==> config.mk <==
export PLATFORM = ihp-sg13g2
export DESIGN_NAME = data_mem_responder
export DESIGN_NICKNAME = d
export VERILOG_FILES = /design/src/rtl/mips_mem_pkg.sv /design/src/rtl/mem_word_array.sv /design/src/rtl/data_mem_responder.sv
export SDC_FILE = /design/constraint.sdc
export NUM_CORES = 2
export LEC_CHECK = 0
export BUFFER_PORTS_ARGS = -buffer_cell sg13g2_buf_2
export CORE_MARGIN = 20
export CORE_UTILIZATION = 58
export CTS_BUF_LIST = sg13g2_buf_2
export DETAILED_ROUTE_END_ITERATION = 10
export PLACE_DENSITY = 0.78
export RECOVER_POWER = 50
export SYNTH_ARGS = -nofsm -noshare
export SYNTH_HDL_FRONTEND = slang
export SYNTH_SLANG_ARGS = --single-unit
==> constraint.sdc <==
create_clock -name clk -period 2.7 [get_ports clk]
set_input_delay 0.675 -clock clk [delete_from_list [all_inputs] [get_ports clk]]
set_output_delay 0.675 -clock clk [all_outputs]
set_load 0.01 [all_outputs]
==> src/rtl/mips_mem_pkg.sv <==
// Shared types and widths for the data memory responder and its storage array.
// The optional error feature is selected by the MEM_RESP_ERR_EN macro in data_mem_responder.
package mips_mem_pkg;

  localparam int WORD_W = 32;
  localparam int BE_W   = 4;
  localparam int CNT_W  = 4;

  typedef enum logic [1:0] {
    ST_IDLE = 2'd0,
    ST_WAIT = 2'd1,
    ST_RESP = 2'd2
  } state_e;

endpackage

==> src/rtl/mem_word_array.sv <==
// Word storage built from one byte-wide RAM per byte lane; synchronous byte-enabled
// write port and a registered read port. Contents are never reset.
module mem_word_array
  import mips_mem_pkg::*;
#(
  parameter int DEPTH_WORDS = 64,
  parameter int AW          = $clog2(DEPTH_WORDS)
) (
  input  logic              clk,
  input  logic              wr_en,
  input  logic [AW-1:0]     wr_idx,
  input  logic [WORD_W-1:0] wr_data,
  input  logic [BE_W-1:0]   wr_be,
  input  logic [AW-1:0]     rd_idx,
  output logic [WORD_W-1:0] rd_data
);

  // Splitting by lane keeps each RAM single-writer, so partial writes infer cleanly.
  generate
    for (genvar gi = 0; gi < BE_W; gi++) begin : g_lane
      logic [7:0] lane_mem [DEPTH_WORDS];
      logic [7:0] rd_byte_d;
      logic [7:0] rd_byte_q;

      always_comb begin
        rd_byte_d = lane_mem[rd_idx];
      end

      always_ff @(posedge clk) begin
        if (wr_en && wr_be[gi]) begin
          lane_mem[wr_idx] <= wr_data[8*gi +: 8];
        end
        rd_byte_q <= rd_byte_d;
      end

      assign rd_data[8*gi +: 8] = rd_byte_q;
    end
  endgenerate

endmodule

==> src/rtl/data_mem_responder.sv <==
// Single-outstanding data memory responder: accept, WAIT_CYCLES wait states, then a held response.
// Define MEM_RESP_ERR_EN to fault misaligned or out-of-range addresses instead of wrapping.
module data_mem_responder
  import mips_mem_pkg::*;
#(
  parameter int DEPTH_WORDS = 64,
  parameter int WAIT_CYCLES = 2
) (
  input  logic              clk,
  input  logic              reset,
  input  logic              req_valid,
  output logic              req_ready,
  input  logic              req_write,
  input  logic [31:0]       req_addr,
  input  logic [WORD_W-1:0] req_wdata,
  input  logic [BE_W-1:0]   req_be,
  output logic              rsp_valid,
  input  logic              rsp_ready,
  output logic [WORD_W-1:0] rsp_rdata,
  output logic              rsp_err
);

  localparam int AW = $clog2(DEPTH_WORDS);

  state_e            state_q, state_d;
  logic [CNT_W-1:0]  cnt_q, cnt_d;
  logic              write_q, write_d;
  logic [AW-1:0]     idx_q, idx_d;
  logic [WORD_W-1:0] wdata_q, wdata_d;
  logic [BE_W-1:0]   be_q, be_d;
  logic              err_q, err_d;
  logic              rsp_valid_q, rsp_valid_d;
  logic [WORD_W-1:0] rsp_rdata_q, rsp_rdata_d;
  logic              rsp_err_q, rsp_err_d;

  logic [AW-1:0]     req_idx;
  logic              req_fault;
  logic              accept;
  logic              mem_we;
  logic [AW-1:0]     rd_idx;
  logic [WORD_W-1:0] mem_rdata;

  assign req_idx = req_addr[2 +: AW];

`ifdef MEM_RESP_ERR_EN
  assign req_fault = (req_addr[1:0] != 2'b00) || (req_addr >= 32'(4 * DEPTH_WORDS));
`else
  logic unused_addr_bits;
  assign unused_addr_bits = ^{req_addr[1:0], req_addr[31:2+AW]};
  assign req_fault = 1'b0;
`endif

  assign req_ready = (state_q == ST_IDLE) && !reset;
  assign accept    = req_valid && req_ready;
  assign rsp_valid = rsp_valid_q;
  assign rsp_rdata = rsp_rdata_q;
  assign rsp_err   = rsp_err_q;

  // Address the RAM from the live request while idle so the word is ready even with zero wait states.
  assign rd_idx = (state_q == ST_IDLE) ? req_idx : idx_q;

  always_comb begin
    state_d     = state_q;
    cnt_d       = cnt_q;
    write_d     = write_q;
    idx_d       = idx_q;
    wdata_d     = wdata_q;
    be_d        = be_q;
    err_d       = err_q;
    rsp_valid_d = rsp_valid_q;
    rsp_rdata_d = rsp_rdata_q;
    rsp_err_d   = rsp_err_q;
    mem_we      = 1'b0;

    case (state_q)
      ST_IDLE: begin
        if (accept) begin
          write_d = req_write;
          idx_d   = req_idx;
          wdata_d = req_wdata;
          be_d    = req_be;
          err_d   = req_fault;
          cnt_d   = CNT_W'(WAIT_CYCLES);
          state_d = ST_WAIT;
        end
      end
      ST_WAIT: begin
        if (cnt_q == '0) begin
          state_d     = ST_RESP;
          rsp_valid_d = 1'b1;
          rsp_err_d   = err_q;
          if (err_q || write_q) begin
            rsp_rdata_d = '0;
            mem_we      = write_q && !err_q;
          end else begin
            rsp_rdata_d = mem_rdata;
          end
        end else begin
          cnt_d = cnt_q - CNT_W'(1);
        end
      end
      ST_RESP: begin
        if (rsp_ready) begin
          state_d     = ST_IDLE;
          rsp_valid_d = 1'b0;
          rsp_rdata_d = '0;
          rsp_err_d   = 1'b0;
        end
      end
      default: begin
        state_d = ST_IDLE;
      end
    endcase
  end

  always_ff @(posedge clk or posedge reset) begin
    if (reset) begin
      state_q     <= ST_IDLE;
      cnt_q       <= '0;
      write_q     <= 1'b0;
      idx_q       <= '0;
      wdata_q     <= '0;
      be_q        <= '0;
      err_q       <= 1'b0;
      rsp_valid_q <= 1'b0;
      rsp_rdata_q <= '0;
      rsp_err_q   <= 1'b0;
    end else begin
      state_q     <= state_d;
      cnt_q       <= cnt_d;
      write_q     <= write_d;
      idx_q       <= idx_d;
      wdata_q     <= wdata_d;
      be_q        <= be_d;
      err_q       <= err_d;
      rsp_valid_q <= rsp_valid_d;
      rsp_rdata_q <= rsp_rdata_d;
      rsp_err_q   <= rsp_err_d;
    end
  end

  mem_word_array #(
    .DEPTH_WORDS (DEPTH_WORDS),
    .AW          (AW)
  ) u_mem (
    .clk     (clk),
    .wr_en   (mem_we),
    .wr_idx  (idx_q),
    .wr_data (wdata_q),
    .wr_be   (be_q),
    .rd_idx  (rd_idx),
    .rd_data (mem_rdata)
  );

endmodule

# Yosys cells after proc, flatten, opt, wreduce, memory -nomap -nowiden
# Memory sizes are Yosys's and may differ from the RTL's. A register that Yosys moved wholly into a read port is not among the register bits.
# Index checks and enable logic that the tools add are counted.
[word_totals] regBits=83 mem_bits_rw=2048 in_bits=73 output_inout_bits=35 elab_cells=63 mem_count=4
[memory_table] name="u_mem.g_lane[0].lane_mem" words=64 width=8 read_ports=1 rd_ports_with_merged_regs=1 wr=1 line="mem_word_array.sv:21" text="logic [7:0] lane_mem [DEPTH_WORDS];"
[memory_table] name="u_mem.g_lane[1].lane_mem" words=64 width=8 read_ports=1 rd_ports_with_merged_regs=1 wr=1 line="mem_word_array.sv:21"
[memory_table] name="u_mem.g_lane[2].lane_mem" words=64 width=8 read_ports=1 rd_ports_with_merged_regs=1 wr=1 line="mem_word_array.sv:21"
[memory_table] name="u_mem.g_lane[3].lane_mem" words=64 width=8 read_ports=1 rd_ports_with_merged_regs=1 wr=1 line="mem_word_array.sv:21"
[classes] add_sub_neg=1 n_eq_ne=6 n_mux=28 reduce_logical=15
[op_table] op="32-bit two-way mux" count=3
[op_table] op="32-bit case mux with 2 select lines" count=1
[op_table] op="1-bit two-way mux" count=14
[op_table] op="3-bit AND reduction" count=3
[op_table] op="4-bit two-way mux" count=2
[op_table] op="2-bit != test, second input constant" count=4
[op_table] op="4-bit case mux with 2 select lines" count=1
[op_table] op="1-bit logical AND" count=6
[op_table] op="2-bit two-way mux" count=3
[op_table] op="6-bit two-way mux" count=1
[op_table] op="2-bit case mux with 3 select lines" count=1
[op_table] op="4-bit zero test" count=1
[op_table] op="1-bit case mux with 2 select lines" count=2
[op_table] op="2-bit nonzero test" count=2
[op_table] op="4-bit by 1-bit subtractor with 4-bit output, second input constant" count=1
[op_table] op="2-bit by 1-bit == test with 1-bit output, second input constant" count=1
[op_table] op="2-bit == test, second input constant" count=1
[op_table] op="2-bit zero test" count=1
[op_table] op="2-bit AND reduction" count=1
[op_table] op="1-bit zero test" count=1

# Depth between registers and ports, before layout
[logic_depth] word_depth=6 ltp_mapped=14 depth_no_buf=7

# Cells and area by module
# A second synthesis with hierarchy kept.
[hier_totals] hier_cells=6476 hier_area_um2=187369.9
[by_module_without_submodules] mod="mem_word_array" n_inst=1 cells_each=6161 area_each_um2=180419.0 seq_area_each_um2=101896.7
[by_module_without_submodules] mod="data_mem_responder" n_inst=1 cells_each=315 area_each_um2=6950.9 seq_area_each_um2=4017.1

# Worst setup path before layout
# Ideal clock, no wire load.
[synth_timing] path_type="in2reg" startpoint="input req_addr[3]" endpoint="register u_mem.g_lane[3].rd_byte_q[3] (read register of u_mem.g_lane[3].lane_mem)" setup_time_ps=138 arrival_time_ps=1785 required_time_ps=2562 path_slack_ps=777 path_stages=10 n_path_buf=4 path_cell_list="buf_2 -> mux2_1 -> buf_4 -> buf_8 -> buf_8 -> mux2_1 -> mux4_1 -> a22oi_1 -> nand3_1 -> a221oi_1"
[synth_via] elab_chain_cells=1
[synth_lines] element="start, declared" line="data_mem_responder.sv:14" text="input logic [31:0] req_addr,"
[synth_lines] element="6-bit two-way mux" line="data_mem_responder.sv:60" text="assign rd_idx = (state_q == ST_IDLE) ? req_idx : idx_q;"
[synth_lines] element="end, declared" line="mem_word_array.sv:23" text="logic [7:0] rd_byte_q;"
# No other way between the ends.
# A chain may end at the register's enable or synchronous reset.

# Worst setup path after layout
[layout_timing] startpoint="register state_q[1]" endpoint="register u_mem.g_lane[3].rd_byte_q[6] (read register of u_mem.g_lane[3].lane_mem)"
[layout_via] elab_chain_cells=2
[layout_lines] element="start, declared" line="data_mem_responder.sv:25" text="state_e state_q, state_d;"
[layout_lines] element="start signal, assigned" line="data_mem_responder.sv:129" text="state_q <= state_d;"
[layout_lines] element="2-bit zero test" line="data_mem_responder.sv:60"
[layout_lines] element="6-bit two-way mux" line="data_mem_responder.sv:60"
# No other way between the ends.

==> impl_metrics.json <==
{
  "status": "finished, violations left",
  "violations": "max-fanout violations",
  "cts_root_buf": "buf_2",
  "metal2_usage_pct": 34.4,
  "path_clk_slew_ns": 0.06,
  "io_buffer_count": 80,
  "ys.flop_type": "dfrbpq_1",
  "ir_worst_vdd_v": 0.0155,
  "first_global_vias": 72700,
  "place.gp.congestion": 0.545,
  "critPathBufInv": 5,
  "cp-end-kind": "flip-flop",
  "fp-row-count": 150,
  "die_h_um": 610,
  "cts_sinks": 2162,
  "io_pins": 108,
  "seq_power_share_pct": 53.5,
  "sw_frac_of_total_pct": 28.9,
  "drt_iter0_drc": 5057,
  "layout_min_cycle_time_ns": 2.63,
  "die_area_um2": 373000,
  "cpPeakStageDelay_ns": 0.34,
  "synth-seq-area-share_pct": 56.1,
  "wirelength_metal2_mm": 215,
  "worst-path-max-fanout": 8,
  "finClkSkew_ns": 0.0635,
  "dp_hpwl_mm": 339,
  "hold-path-cell-count": 3,
  "slew_headroom_pct": 56.2,
  "core_area_um2": 323000,
  "drive_gt1_share_pct": 9.95,
  "arrival_ns": 3.48,
  "reg2reg_depth": 12,
  "ant_nets": 0,
  "synth_cell_types": 35,
  "slowest_stage": "a221oi_1",
  "cts_max_level": 7,
  "clkPwrFrac_pct": 14.8,
  "worst-setup-path-type": "flip-flop to flip-flop",
  "wl_metal3_mm": 202,
  "yosysMostFrequentCell": "mux2_1",
  "hp-class": "primary input to flip-flop",
  "syn2layout_area_growth_pct": 12.6,
  "combPwrFrac_pct": 31.7,
  "tap_cells": 0,
  "cp.required_ns": 3.55,
  "ys_ff_latch": 2162,
  "grt_usage_pct": 15.0,
  "drv_fanout": 2,
  "worst_pin_slew_ns": 1.10,
  "p_leak_nw": 8120,
  "die_w_um": 610,
  "avgSynthCellArea_um2": 24.4,
  "fmax_mhz": 380,
  "dp_slack_ns": -0.115,
  "initial_utilization_pct": 58.4,
  "finalHoldViolCount": 0,
  "nets": 11100,
  "whs_ns": 0.263,
  "cpMostUsedCell": "buf_2",
  "fill_cells": 14600,
  "routed_wl_mm": 449,
  "clk_latency_ns": 1.00,
  "worstSetupStartpointType": "flip-flop",
  "dr_wl_metal4_mm": 30.5,
  "cts_buffers": 645,
  "drc": 0,
  "synth_area_leaders": "dfrbpq_1 56%, mux2_1 23%, mux4_1 5.3%",
  "setup_viol": 0,
  "metal3_usage_pct": 24.7,
  "maxCapViolations": 0,
  "crit_path_cell_trace": "or2_2, buf_8, buf_2, buf_2, mux2_1, buf_8, nor2_2, a221oi_1, a22oi_1, and3_1, a221oi_1, buf_2",
  "metal4_usage_pct": 1.82,
  "overflow": 0,
  "switching_power_w": 0.0265,
  "vias": 71000,
  "cpLargestDelayFamily": "compound AO/OA/AOI/OAI gates",
  "synthCells": 7720,
  "internal_power_w": 0.0652,
  "wl_per_cell_um": 39.9,
  "antenna_found_initial": 7,
  "busiest_layer": "Metal2",
  "grt_pass1_wl_mm": 630,
  "avgViaCountPerCell": 6.30,
  "slew_viol_final": 0,
  "cts_tree": "done",
  "synth_top_area_share_pct": 56.1,
  "drt-pass1-iter-count": 5,
  "syn_area_um2": 189000,
  "total_power_w": 0.0917,
  "setup_slack_ns": 0.0658,
  "synth_commonest_cells": "2,432 x mux2_1, 2,162 x dfrbpq_1, 736 x nand2_1, 355 x buf_4, 315 x buf_1",
  "grt_start_max_net_pins": 17,
  "powerDensity_nw_per_um2": 431,
  "period_share_pct": 97.6,
  "cp_num_cells": 12,
  "clock_path_buffers": 4,
  "ys_warn_count": 1,
  "synth_top_cell_by_area": "dfrbpq_1"
}
## cell type report
type                            instances  area, um2  area share, %
Antenna cell                            8       43.5         0.0205
Clock buffer                          657       5960           2.80
Clock inverter                        255       1440          0.675
Inverter                               78        435          0.205
Multi-Input combinational cell       4586      70700           33.2
Sequential cell                      2162     106000           49.8
Tie cell                             2081      15100           7.10
Timing Repair Buffer                 1427      13100           6.14
## power groups by stage
| stage | logic, W | registers [W] | clock network, W |
|---|---|---|---|
| 5_1_grt | 0.0304 | 0.0492 | 0.0146 |
| 2_1_floorplan | 0.0192 | 0.0489 | 0 |
| 4_1_cts | 0.0284 | 0.0491 | 0.0131 |
| 3_5_place_dp | 0.0282 | 0.0498 | 0 |
| 6_report | 0.0291 | 0.0491 | 0.0136 |
| 3_3_place_gp | 0.0279 | 0.0497 | 0 |
## layout by cell type (no fill, tap or decap), types with 53 or more instances in the layout
cell           instances
a22oi_1              134
buf_1                959
buf_2                926
buf_4                 69
buf_8                 70
dfrbpq_1            2162
dlygate4sd3_1         59
inv_1                305
mux2_1              2432
mux4_1               262
nand2_1              736
nand3_1              273
nand4_1              113
nor2_1               197
o21ai_1               53
or2_1                 60
tiehi               2080
## what timing repair did
item / 4_1_cts / 5_1_grt
pin swaps: 0 / 1
endpoints found under the setup margin: 16 / 2
hold buffers: 48 / 11
setup buffers: 0 / 1
endpoints found under the hold margin: 47 / 16
resized for setup: 1 / 4
## sequential cells by signal, summed over array words and instances (netlist names)
name	flops
be_q	4
cnt_q	4
idx_q	6
rsp_rdata	32
rsp_valid	1
state_q	2
u_mem.g_lane.lane_mem	2048
u_mem.g_lane.rd_byte_q	32
wdata_q	32
write_q	1
## worst reg2reg max path: cells and delay by family, from the launching register on
family	cells	stage delay, ns
AND/OR/NAND/NOR	3	0.50
AO/OA/AOI/OAI	3	0.80
buffers and inverters	5	0.70
multiplexers	1	0.32
flip-flops	1	0.19
## routing by layer
| layer | vias up | part of all wire [%] |
|---|---|---|
| Metal4 | 135 | 6.8 |
| Metal1 | 33900 | - |
| Metal2 | 34200 | 48 |
| Metal5 | - | 0.38 |
| Metal3 | 2748 | 45 |
## final timing paths
check	end	slack, ns	start
worst max-delay path	u_mem.g_lane[3].rd_byte_q[6]	0.07	state_q[1]
worst min-delay path	wdata_q[31]	0.26	req_wdata[31]
worst max register to register	u_mem.g_lane[3].rd_byte_q[6]	0.07	state_q[1]
worst min register to register	rsp_rdata[7]	0.31	u_mem.g_lane[0].rd_byte_q[7]
max in group asynchronous	rsp_rdata[21]	1.44	reset
min in group asynchronous	be_q[1]	0.53	reset
## per-stage QoR
| step | util (%) | cell area [um2] | cells | TNS [ns] |
|---|---|---|---|---|
| after floorplan | - | 204000 | 9799 | 0 |
| after global placement | 63.2 | 204000 | 10300 | -1.28 |
| after detailed placement | 63.2 | 204000 | 10300 | -1.68 |
| after CTS | 65.7 | 212000 | 11200 | 0 |
| after global routing | 65.8 | 213000 | 11300 | -0.00401 |
| final | 65.8 | 213000 | 11300 | 0 |
## logic make-up after synthesis
family          Yosys count  synth area share (%)
flops                  2162                  56.1
other cells               2               0.00769
compound gates          278                  1.58
mux                    2694                  28.7
buf+inv                 970                  6.44
simple gates           1614                  7.19
No activity file was read; power rests on OpenSTA's default activity.
